===== src/rtl/digit_serial_adder.sv =====
`default_nettype none
// ============================================================================
// Module      : digit_serial_adder
// Description : Multi-cycle WIDTH-bit adder, DIGIT bits per clock, carry kept
//               in a register between digits; start/busy/done handshake.
// Revision    : 1.0 - initial release
// ============================================================================
module digit_serial_adder #(
  parameter int WIDTH  = 8,
  parameter int DIGIT  = 2,
  parameter bit SIGNED = 1'b0
) (
  input  logic             clk,
  input  logic             rst,
  input  logic             start,
  input  logic [WIDTH-1:0] in1,
  input  logic [WIDTH-1:0] in2,
  input  logic             cin,
  output logic             busy,
  output logic             done,
  output logic [WIDTH-1:0] sum,
  output logic             carry,
  output logic             overflow
);

  localparam int               NDIG     = WIDTH / DIGIT;
  localparam int               CNT_W    = $clog2(NDIG + 1);
  localparam logic [CNT_W-1:0] LAST_CNT = CNT_W'(NDIG - 1);

  generate
    if ((DIGIT < 1) || ((WIDTH % DIGIT) != 0)) begin : g_bad_digit
      $error("digit_serial_adder: WIDTH must be a non-zero multiple of DIGIT");
    end
  endgenerate

  typedef enum logic [1:0] {
    IDLE = 2'd0,
    RUN  = 2'd1,
    DONE = 2'd2
  } state_t;

  state_t             state_q, state_d;
  logic [WIDTH-1:0]   a_q, a_d;
  logic [WIDTH-1:0]   b_q, b_d;
  logic [WIDTH-1:0]   psum_q, psum_d;
  logic               c_q, c_d;
  logic [CNT_W-1:0]   cnt_q, cnt_d;
  logic [WIDTH-1:0]   sum_q, sum_d;
  logic               carry_q, carry_d;
  logic               ovf_q, ovf_d;

  logic [DIGIT:0]     dig_sum;
  logic [WIDTH-1:0]   psum_shift;
  logic               c_into_msb;

  always_comb begin
    dig_sum    = {1'b0, a_q[DIGIT-1:0]} + {1'b0, b_q[DIGIT-1:0]} + {{DIGIT{1'b0}}, c_q};
    // New digit enters at the MSB end so the last digit lands in the top slot.
    psum_shift = (psum_q >> DIGIT) | (WIDTH'(dig_sum[DIGIT-1:0]) << (WIDTH - DIGIT));
    // Recover the carry into the top bit from the sum bit and its two addend bits.
    c_into_msb = a_q[DIGIT-1] ^ b_q[DIGIT-1] ^ dig_sum[DIGIT-1];
  end

  always_comb begin
    state_d = state_q;
    a_d     = a_q;
    b_d     = b_q;
    psum_d  = psum_q;
    c_d     = c_q;
    cnt_d   = cnt_q;
    sum_d   = sum_q;
    carry_d = carry_q;
    ovf_d   = ovf_q;
    case (state_q)
      IDLE, DONE: begin
        if (start) begin
          a_d     = in1;
          b_d     = in2;
          c_d     = cin;
          psum_d  = '0;
          cnt_d   = '0;
          state_d = RUN;
        end else begin
          state_d = IDLE;
        end
      end
      RUN: begin
        a_d    = a_q >> DIGIT;
        b_d    = b_q >> DIGIT;
        c_d    = dig_sum[DIGIT];
        psum_d = psum_shift;
        cnt_d  = cnt_q + CNT_W'(1);
        if (cnt_q == LAST_CNT) begin
          sum_d   = psum_shift;
          carry_d = dig_sum[DIGIT];
          ovf_d   = SIGNED ? (c_into_msb ^ dig_sum[DIGIT]) : dig_sum[DIGIT];
          state_d = DONE;
        end
      end
      default: state_d = IDLE;
    endcase
  end

  always_ff @(posedge clk or posedge rst) begin
    if (rst) begin
      state_q <= IDLE;
      a_q     <= '0;
      b_q     <= '0;
      psum_q  <= '0;
      c_q     <= 1'b0;
      cnt_q   <= '0;
      sum_q   <= '0;
      carry_q <= 1'b0;
      ovf_q   <= 1'b0;
    end else begin
      state_q <= state_d;
      a_q     <= a_d;
      b_q     <= b_d;
      psum_q  <= psum_d;
      c_q     <= c_d;
      cnt_q   <= cnt_d;
      sum_q   <= sum_d;
      carry_q <= carry_d;
      ovf_q   <= ovf_d;
    end
  end

  assign busy     = (state_q == RUN);
  assign done     = (state_q == DONE);
  assign sum      = sum_q;
  assign carry    = carry_q;
  assign overflow = ovf_q;

endmodule
`default_nettype wire


===== config.mk =====
export PLATFORM = ihp-sg13g2
export DESIGN_NAME = digit_serial_adder
export DESIGN_NICKNAME = d
export VERILOG_FILES = /design/src/rtl/digit_serial_adder.sv
export SDC_FILE = /design/constraint.sdc
export NUM_CORES = 1
export LEC_CHECK = 0
export ABC_AREA = 1
export BUFFER_PORTS_ARGS = -buffer_cell sg13g2_buf_2
export CORE_MARGIN = 25
export CORE_UTILIZATION = 54
export CTS_CLUSTER_DIAMETER = 100
export DETAILED_ROUTE_END_ITERATION = 7
export PLACE_DENSITY = 0.91
export SLEW_MARGIN = 10
export SYNTH_ARGS = -nofsm -noshare
export SYNTH_HDL_FRONTEND = slang
export SYNTH_SLANG_ARGS = --single-unit

===== constraint.sdc =====
create_clock -name clk -period 1.27 [get_ports clk]
set_input_delay 0.254 -clock clk [delete_from_list [all_inputs] [get_ports clk]]
set_output_delay 0.254 -clock clk [all_outputs]
set_load 0.1 [all_outputs]

==> metrics.cfg, run 1 <==
[run_status]
outcome = completed

[setup_path]
critPathArrivalTime_ns = 0.91
criticalPathCategory = reg -> out
r2r-start = state_q[0]$_DFFE_PP0P_
path_cells = inv_2 -> nor2_2 -> buf_4
slowest_delay_ns = 0.27
startpoint = state_q[0]$_DFFE_PP0P_
cp_slowest_cell = dfrbpq_1
path_max_fanout = 8
endpoint_kind = primary output
required_ns = 1.02
start_kind = flip-flop

[synth]
syn_area_um2 = 2930
ys_seq_elements = 37
seq_area_frac_synth = 0.619
syn-mean-instance-area_um2 = 17.5
synth_compound_area_frac = 0.130
synth_comb_area_leader = simple AND/OR/NAND/NOR gates
synthCells = 167
synthSimpleGateAreaFrac = 0.143
yosysTopAreaCell = dfrbpq_1
synth.area.top_cells = dfrbpq_1, nand2_1, a221oi_1
synthesis.nets = 187
yosysTopAreaCellShare = 0.619
ys.warnings.count = 1
synth_cell_type_count = 21
yosys.area_share.xor_xnor = 0.00992
synthMuxAreaShare = 0.0124

[cells_and_area]
multi_input_area_um2 = 864
drive_gt1_frac = 0.220
regArea_um2 = 1810
design_area_um2 = 3420
fin_nets = 237
antenna_cells = 0
syn_to_final_growth_pct = 17.0
nFillCells = 243

[floorplan]
num_rows = 19
initial_core_util = 0.559
ios = 32
core_um2 = 5240
dieArea_um2 = 15300
die_h_um = 124
tapCellCount = 0
dieWidth_um = 124

[power_and_ir_drop]
ir_worst_vdd_v = 0.0166
switching_share = 0.346
pwr_density_cell_nw_per_um2 = 1390
power.leakage_uw = 0.136
switching_power_uw = 1640
combinationalPowerShare = 0.364
power_frac_clock = 0.108
p_seq_frac = 0.528
power.internal_uw = 3100

[drt]
first_iter_violations = 132
via_per_inst = 5.82
drt-pass1-iter-count = 4
drt_wl_total_mm = 5.13
routedWlPerCell_um = 23.5
vias = 1269
ant_nets = 0
drcViolationCount = 0

[timing]
max_freq_mhz = 858
period_minus_slack_ns = 1.17
setup_viol = 0
hold_violations = 0
finalClockSkew_ns = 0.00457
maxSlewViolCount = 0
rsz0062_at_grt = false
hold_slack_ns = 0.204
tns_ns = 0
fin_crit_sh = 0.918
tightest_slew_ns = 0.234
fanout_violations = 0
relSlewSlack = 0.907

[place]
gp_congestion = 0.466
portBuffers = 31
place_area_um2 = 3270
dp_hpwl_mm = 4.10

[clocking]
clock_path_buffers = 2
clock_sinks = 37
tritoncts = done
clockRootBuffer = buf_4
htreeDepth = 3
worstSkewPairLatency_ns = 0.21
cts_made_buffers = 9
clk_pin_slew_worst_paths_ns = 0.04

[job]
cap_violations = 0

[global_route]
grt_overflow = 0
grt_pass1_wl_mm = 8.43
first_global_vias = 1304
antenna_found_initial = 0
grt_usage = 0.0490
grt_max_degree = 9

[worst_hold_path]
hold_class = in -> reg
holdCritStartpoint = in1[6]

[routing by layer]
layer / track usage / wire (um) / part of all wire
Metal5: 0 / 0 / 0
Metal4: 0.00119 / 161 / 0.031
Metal3: 0.0727 / 2080 / 0.41
Metal2: 0.129 / 2890 / 0.56
[state kept, by name, summed over array words and instances, names as in the netlist]
register	flops
state_q	2
psum_q	6
c_q	1
sum	8
b_q	8
cnt_q	3
overflow	1
a_q	8
[cells in the mapped netlist (all sizes together)]
cell type,count
dfrbpq,37
inv,32
nand2,28
o21ai,17
a221oi,12
nor3,12
buf,8
nor2,7
a21oi,3
nand3,3
mux2,2
a21o,1
a22oi,1
nand2b,1
nor2b,1
xnor2,1
xor2,1
[per-stage QoR]
step | worst slack (ns) | instances | total power (uW) | utilization
3_5_place_dp | 0.186 | 206 | 4230 | 0.624
5_1_grt | 0.0339 | 218 | 5000 | 0.653
2_1_floorplan | 0.0332 | 167 | 3830 | -
6_report | 0.104 | 218 | 4750 | 0.653
4_1_cts | 0.0586 | 218 | 4740 | 0.652
3_3_place_gp | 0.209 | 206 | 4170 | 0.624
[power by group through the flow]
stage | clock, uW | sequential (uW) | combinational, uW
after CTS | 524 | 2500 | 1720
after floorplan | 0 | 2880 | 950
final | 514 | 2500 | 1730
after global routing | 572 | 2540 | 1890
after detailed placement | 0 | 2520 | 1710
after global placement | 0 | 2510 | 1660
[layout by cell type, fill, tap and decap left out, types with 2 or more instances in the layout]
master    Yosys  layout
buf_4         1      10
nand3_1       3       3
dfrbpq_1     37      37
inv_1        29      32
mux2_1        2       2
a221oi_1     12      12
nor3_1       12      12
nand2_1      28      28
inv_2         3       3
a21oi_1       3       3
o21ai_1      17      17
buf_2         3      31
nor2_1        4       4
nor2_2        3       3
buf_1         4      14
[path summary, 6_finish.rpt]
check	to	slack, ns	depth (start not counted)
setup / recovery	busy	0.10	3
hold / removal	a_q[6]$_DFFE_PP0P_	0.20	3
setup reg to reg	cnt_q[2]$_DFFE_PP0P_	0.16	6
hold reg to reg	sum[3]$_DFFE_PP0P_	0.29	2
max in group asynchronous	psum_q[7]$_DFFE_PP0P_	0.58	3
min in group asynchronous	state_q[0]$_DFFE_PP0P_	0.39	2
[logic make-up after synthesis]
family / count (synthesis)
compound gates: 34
xor+xnor: 2
flops: 37
buf+inv: 40
simple gates: 52
mux: 2
[layout make-up]
type                       count  area share
multi-input combinational     90       0.252
clock inverter                 3     0.00477
inverter                      32      0.0525
timing repair buffer          47       0.123
clock buffer                   9      0.0382
sequential                    37       0.529
[critical path, delay by kind of cell (launching register included)]
family,cells,cell delay (ns)
and+or+nand+nor,1,0.15
buffers and inverters,2,0.28
DFF,1,0.27
[repair_timing]
action / in CTS / in global routing
gates resized for setup: 0 / 1
hold buffers: 0 / 0
setup buffers: 0 / 0
setup endpoints to repair: 0 / 1
Power figures use the tool's default switching activity.
==> run 2, diff against run 1 <==
--- a/config.mk
+++ b/config.mk
@@ -7,7 +7,6 @@
 export LEC_CHECK = 0
 export ABC_AREA = 1
 export BUFFER_PORTS_ARGS = -buffer_cell sg13g2_buf_2
-export CORE_MARGIN = 25
 export CORE_UTILIZATION = 54
 export CTS_CLUSTER_DIAMETER = 100
 export DETAILED_ROUTE_END_ITERATION = 7
==> run 2 against run 1 <==
Against the previous run:
- global-route usage grew 1.3 points
- critical endpoint unchanged
- core utilization shrank 0.10 points
- register-to-register slack lost 0.03 ns
- design area shrank 0.16%
- largest cell class unchanged
- worst hold slack lost 0.0046 ns
- clock power is essentially flat
==> metrics.cfg, run 2 (synthesized netlist as in run 1, its figures left out) <==
[run_status]
outcome = completed

[worst_hold_path]
worstHoldPathCells = 3  ; unchanged
hold_class = in -> reg

[drt]
drt-pass1-iter-count = 4  ; unchanged
routedWlPerCell_um = 22.2  ; -5.9%
vias = 1288  ; +1.5%
ant_nets = 0  ; unchanged
drt_wl_total_mm = 4.87  ; -5.1%
via_per_inst = 5.85  ; +0.57%
first_iter_violations = 69  ; -48%
drcViolationCount = 0  ; unchanged

[timing]
finalClockSkew_ns = 0.00258  ; -0.00199 ns
tightest_slew_ns = 0.224  ; -0.00951 ns
rsz0062_at_grt = false
hold_violations = 0  ; unchanged
setup_viol = 0  ; unchanged
period_minus_slack_ns = 1.16  ; -0.00341 ns
maxSlewViolCount = 0  ; unchanged
fanout_violations = 0  ; unchanged
setup_slack_ns = 0.108  ; +0.00341 ns
max_freq_mhz = 860  ; +0.29%
fin_crit_sh = 0.915  ; -0.00269
tns_ns = 0  ; unchanged
relSlewSlack = 0.911  ; +0.00379

[floorplan]
dieArea_um2 = 11800  ; -23%
ios = 32  ; unchanged
tapCellCount = 0  ; unchanged
initial_core_util = 0.559  ; unchanged
dieWidth_um = 109  ; -12%
core_um2 = 5240  ; unchanged
die_h_um = 109  ; -12%
num_rows = 19  ; unchanged

[power_and_ir_drop]
pwr_density_cell_nw_per_um2 = 1390  ; about the same
ir_worst_vdd_v = 0.00825  ; -50%
power.leakage_uw = 0.134  ; -1.2%

[setup_path]
cp_num_buf_inv = 2  ; unchanged
start_kind = flip-flop
worstRegToRegCells = 7  ; +1
required_ns = 1.02  ; about the same
critPathArrivalTime_ns = 0.91  ; about the same
cp_slowest_cell = dfrbpq_1
crit_family = buffers and inverters
criticalPathCategory = reg -> out
endpoint_kind = primary output
path_cells = inv_2 -> nor2_2 -> buf_2
slowest_delay_ns = 0.26  ; about the same
critical_path_cell_count = 3  ; unchanged
path_max_fanout = 7  ; -1

[cells_and_area]
layout_common_cells = dfrbpq_1, buf_2, inv_1
layout_commonest_cell = dfrbpq_1
drive_gt1_frac = 0.218  ; -0.00200
antenna_cells = 0  ; unchanged
nFillCells = 258  ; +6.2%
fin_nets = 239  ; +0.84%
syn_to_final_growth_pct = 16.8

[clocking]
tritoncts = done
clock_sinks = 37  ; unchanged
clockRootBuffer = buf_4
htreeDepth = 3  ; unchanged
clk_pin_slew_worst_paths_ns = 0.04  ; about the same
worstSkewPairLatency_ns = 0.21  ; about the same
clock_path_buffers = 2  ; unchanged
cts_made_buffers = 9  ; unchanged
cts_resized = 0  ; unchanged
post_cts.repair.setup_buffers = 0  ; unchanged
ctsHoldBuffers = 0  ; unchanged

[place]
portBuffers = 31  ; unchanged
gp_congestion = 0.464  ; -0.47%
dp_slack_ns = 0.163  ; -0.0234 ns
dp_hpwl_mm = 3.84  ; -6.4%

[global_route]
grt_overflow = 0  ; unchanged
antenna_found_initial = 0  ; unchanged
grt_usage = 0.0620  ; +0.0130
grt_max_degree = 9  ; unchanged
first_global_vias = 1359  ; +4.2%
grt_pass1_wl_mm = 8.09  ; -4.1%

[job]
cap_violations = 0  ; unchanged

## run 2: changes by cell type in the layout (fill, tap and decap cells not counted), sizes merged
cell / before / now
buf: 56 / 58
## run 2: worst reg2reg max path, delay by kind of cell, from the launching register on
| kind | cells | stage delay [ns] |
|---|---|---|
| AOI/OAI and AO/OA | 1 | 0.10 |
| buffers and inverters | 4 | 0.36 |
| DFF | 1 | 0.26 |
| and+or+nand+nor | 2 | 0.28 |
## run 2: where the power goes
part           switching (uW)  total, uW  internal, uW
combinational            1210       1710           496
clock                     250        517           266
sequential                177       2510          2330
total                    1640       4730          3100
## run 2: final cells by class
type / count / area (um^2) / area share
timing repair buffer: 49 / 415 / 0.122
multi-input combinational: 90 / 864 / 0.253
sequential: 37 / 1810 / 0.530
clock buffer: 9 / 131 / 0.0382
clock inverter: 3 / 16.3 / 0.00478
inverter: 32 / 180 / 0.0525
## run 2: worst paths after layout
check                                          end  slack, ns                   start
worst max-delay path                          busy       0.11  state_q[0]$_DFFE_PP0P_
worst min-delay path            a_q[6]$_DFFE_PP0P_       0.20                  in1[6]
worst max register to register  sum[5]$_DFFE_PP0P_       0.13  state_q[0]$_DFFE_PP0P_
worst min register to register  sum[3]$_DFFE_PP0P_       0.29      sum[3]$_DFFE_PP0P_
max in group asynchronous       b_q[2]$_DFFE_PP0P_       0.58                     rst
min in group asynchronous       sum[5]$_DFFE_PP0P_       0.31                     rst
## run 2: through the flow
stage                     total power, uW  hold slack [ns]   util  cells  area [um^2]
after floorplan                      3830            0.268      -    167         2930
after global placement               4170            0.281  0.624    208         3270
after detailed placement             4230            0.286  0.624    208         3270
after CTS                            4750            0.191  0.652    220         3420
after global routing                 4990            0.177  0.652    220         3420
final                                4730            0.199  0.652    220         3420
## run 2: per-layer routing
metal,vias up,routed length (um),GRT usage
Metal2,574,2710,0.166
Metal5,-,0,0
Metal4,0,127,0.00162
Metal3,30,2030,0.0910
Metal1,684,-,-
==> run 3, diff against run 2 <==
--- a/config.mk
+++ b/config.mk
@@ -8,8 +8,10 @@
 export ABC_AREA = 1
 export BUFFER_PORTS_ARGS = -buffer_cell sg13g2_buf_2
 export CORE_UTILIZATION = 54
+export CTS_BUF_LIST = sg13g2_buf_4 sg13g2_buf_8 sg13g2_buf_16
 export CTS_CLUSTER_DIAMETER = 100
 export DETAILED_ROUTE_END_ITERATION = 7
+export GPL_TIMING_DRIVEN = 0
 export PLACE_DENSITY = 0.91
 export SLEW_MARGIN = 10
 export SYNTH_ARGS = -nofsm -noshare
==> run 3 against run 2 <==
Against the previous run:
- sequential share of layout area is 1.9 points lower
- global-route usage is 0.81 points higher
- critical path type unchanged
- largest power group unchanged
- via count is 1.9% higher
- design area is 3.8% higher
- worst hold slack worse by 0.00077 ns
- critical path depth is 4 higher
==> metrics.cfg, run 3 (synthesized netlist as in run 1, its figures left out) <==
[place]
gp_congestion = 0.467  ; +0.69%
place_area_um2 = 3300  ; +0.94%
dp_hpwl_mm = 3.97  ; +3.4%
portBuffers = 31  ; unchanged

[clocking]
clockRootBuffer = buf_4
cts_made_buffers = 9  ; unchanged
clock_path_buffers = 2  ; unchanged
htreeDepth = 3  ; unchanged
clock_sinks = 37  ; unchanged
tritoncts = done
clk_pin_slew_worst_paths_ns = 0.05  ; about the same
worstSkewPairLatency_ns = 0.22  ; about the same

[drt]
routedWlPerCell_um = 25.0  ; +13%
ant_nets = 0  ; unchanged
first_iter_violations = 61  ; -12%
vias = 1313  ; +1.9%
drt-pass1-iter-count = 4  ; unchanged
drt_wl_total_mm = 5.59  ; +15%
drcViolationCount = 0  ; unchanged
via_per_inst = 5.86  ; +0.12%

[global_route]
antenna_found_initial = 0  ; unchanged
grt_usage = 0.0701  ; +0.00810
grt_pass1_wl_mm = 8.91  ; +10%
grt_max_degree = 9  ; unchanged
first_global_vias = 1356  ; -0.22%
grt_overflow = 0  ; unchanged

[floorplan]
num_rows = 19  ; unchanged
ios = 32  ; unchanged
dieArea_um2 = 11800  ; unchanged
tapCellCount = 0  ; unchanged
initial_core_util = 0.559  ; unchanged
dieWidth_um = 109  ; unchanged
die_h_um = 109  ; unchanged
core_um2 = 5240  ; unchanged

[timing]
rsz0062_at_grt = true
relSlewSlack = 0.905  ; -0.00538
fanout_violations = 0  ; unchanged
finalClockSkew_ns = 0.00691  ; +0.00433 ns
tns_ns = 0  ; unchanged
hold_violations = 0  ; unchanged
setup_viol = 0  ; unchanged
tightest_slew_ns = 0.238  ; +0.0135 ns
fin_crit_sh = 0.964  ; +0.0489
max_freq_mhz = 817  ; -5.1%
maxSlewViolCount = 0  ; unchanged
period_minus_slack_ns = 1.22  ; +0.0621 ns

[power_and_ir_drop]
power.leakage_uw = 0.133  ; -0.94%
pwr_density_cell_nw_per_um2 = 1420  ; +2.4%
ir_worst_vdd_v = 0.00941  ; +14%

[cells_and_area]
fin_nets = 243  ; +1.7%
syn_to_final_growth_pct = 21.3
layout_common_cells = dfrbpq_1, inv_1, buf_2
layout_commonest_cell = dfrbpq_1
antenna_cells = 0  ; unchanged
drive_gt1_frac = 0.241  ; +0.0229
design_area_um2 = 3550  ; +3.8%

[setup_path]
path_max_fanout = 8  ; +1
worstRegToRegCells = 6  ; -1
start_kind = flip-flop
required_ns = 1.02  ; about the same
endpoint_kind = primary output
criticalPathCategory = reg -> out
critPathArrivalTime_ns = 0.97  ; +0.06 ns

[run_status]
outcome = completed

[job]
cap_violations = 0  ; unchanged

[worst_hold_path]
hold_class = in -> reg
worstHoldPathCells = 3  ; unchanged

## run 3: power breakdown
group | switching, uW | internal, uW
logic | 1320 | 694
clock network | 260 | 266
registers | 158 | 2340
total | 1740 | 3300
## run 3: final cells by class
class	instances	area, um^2
plain buffers	8	85.3
clock buffers	9	131
clock inverters	3	16.3
fillers	227	1690
inverters	32	180
multi-input cells	90	864
flip-flops and latches	37	1810
repair buffers	45	459
## run 3: worst max-delay path, stage by stage, from the launching register on
cell and delay [ns]:
dfrbpq_2 0.20, inv_2 0.03, nor2_2 0.07, buf_2 0.11, buf_8 0.09, buf_8 0.07, buf_8 0.08, buf_16 0.08
## run 3: worst paths after layout
path	startpoint	endpoint	slack, ns
max	state_q[0]$_DFFE_PP0P_	busy	0.05
min	in2[6]	b_q[6]$_DFFE_PP0P_	0.20
max reg2reg	state_q[0]$_DFFE_PP0P_	b_q[5]$_DFFE_PP0P_	0.09
min reg2reg	sum[7]$_DFFE_PP0P_	sum[7]$_DFFE_PP0P_	0.29
max in group asynchronous	rst	psum_q[7]$_DFFE_PP0P_	0.30
min in group asynchronous	rst	sum[2]$_DFFE_PP0P_	0.41
## run 3: through the flow
step,hold slack (ns),util,setup slack (ns),instances,total power [uW]
CTS,0.188,0.674,0.0176,224,4970
finish,0.198,0.677,0.0457,224,5040
floorplan,0.268,-,0.0332,167,3830
global placement,0.278,0.612,-0.112,198,4170
global route,0.177,0.677,-0.00766,224,5270
detailed placement,0.281,0.630,-0.145,211,4270
## run 3: layer usage
layer	vias up	wire length (um)	part of all wire	GRT usage
Metal2	581	3110	0.56	0.203
Metal4	0	324	0.058	0.00162
Metal5	-	0	0	0
Metal3	42	2160	0.39	0.0913
Metal1	690	-	-	-
## run 3: repair_timing
| action | 4_1_cts | 5_1_grt |
|---|---|---|
| endpoints found under the setup margin | 1 | 3 |
| endpoints found under the hold margin | 0 | 0 |
| gates cloned | 0 | 0 |
| hold buffers | 0 | 0 |
| resized for setup | 10 | 3 |
| setup buffers | 1 | 0 |
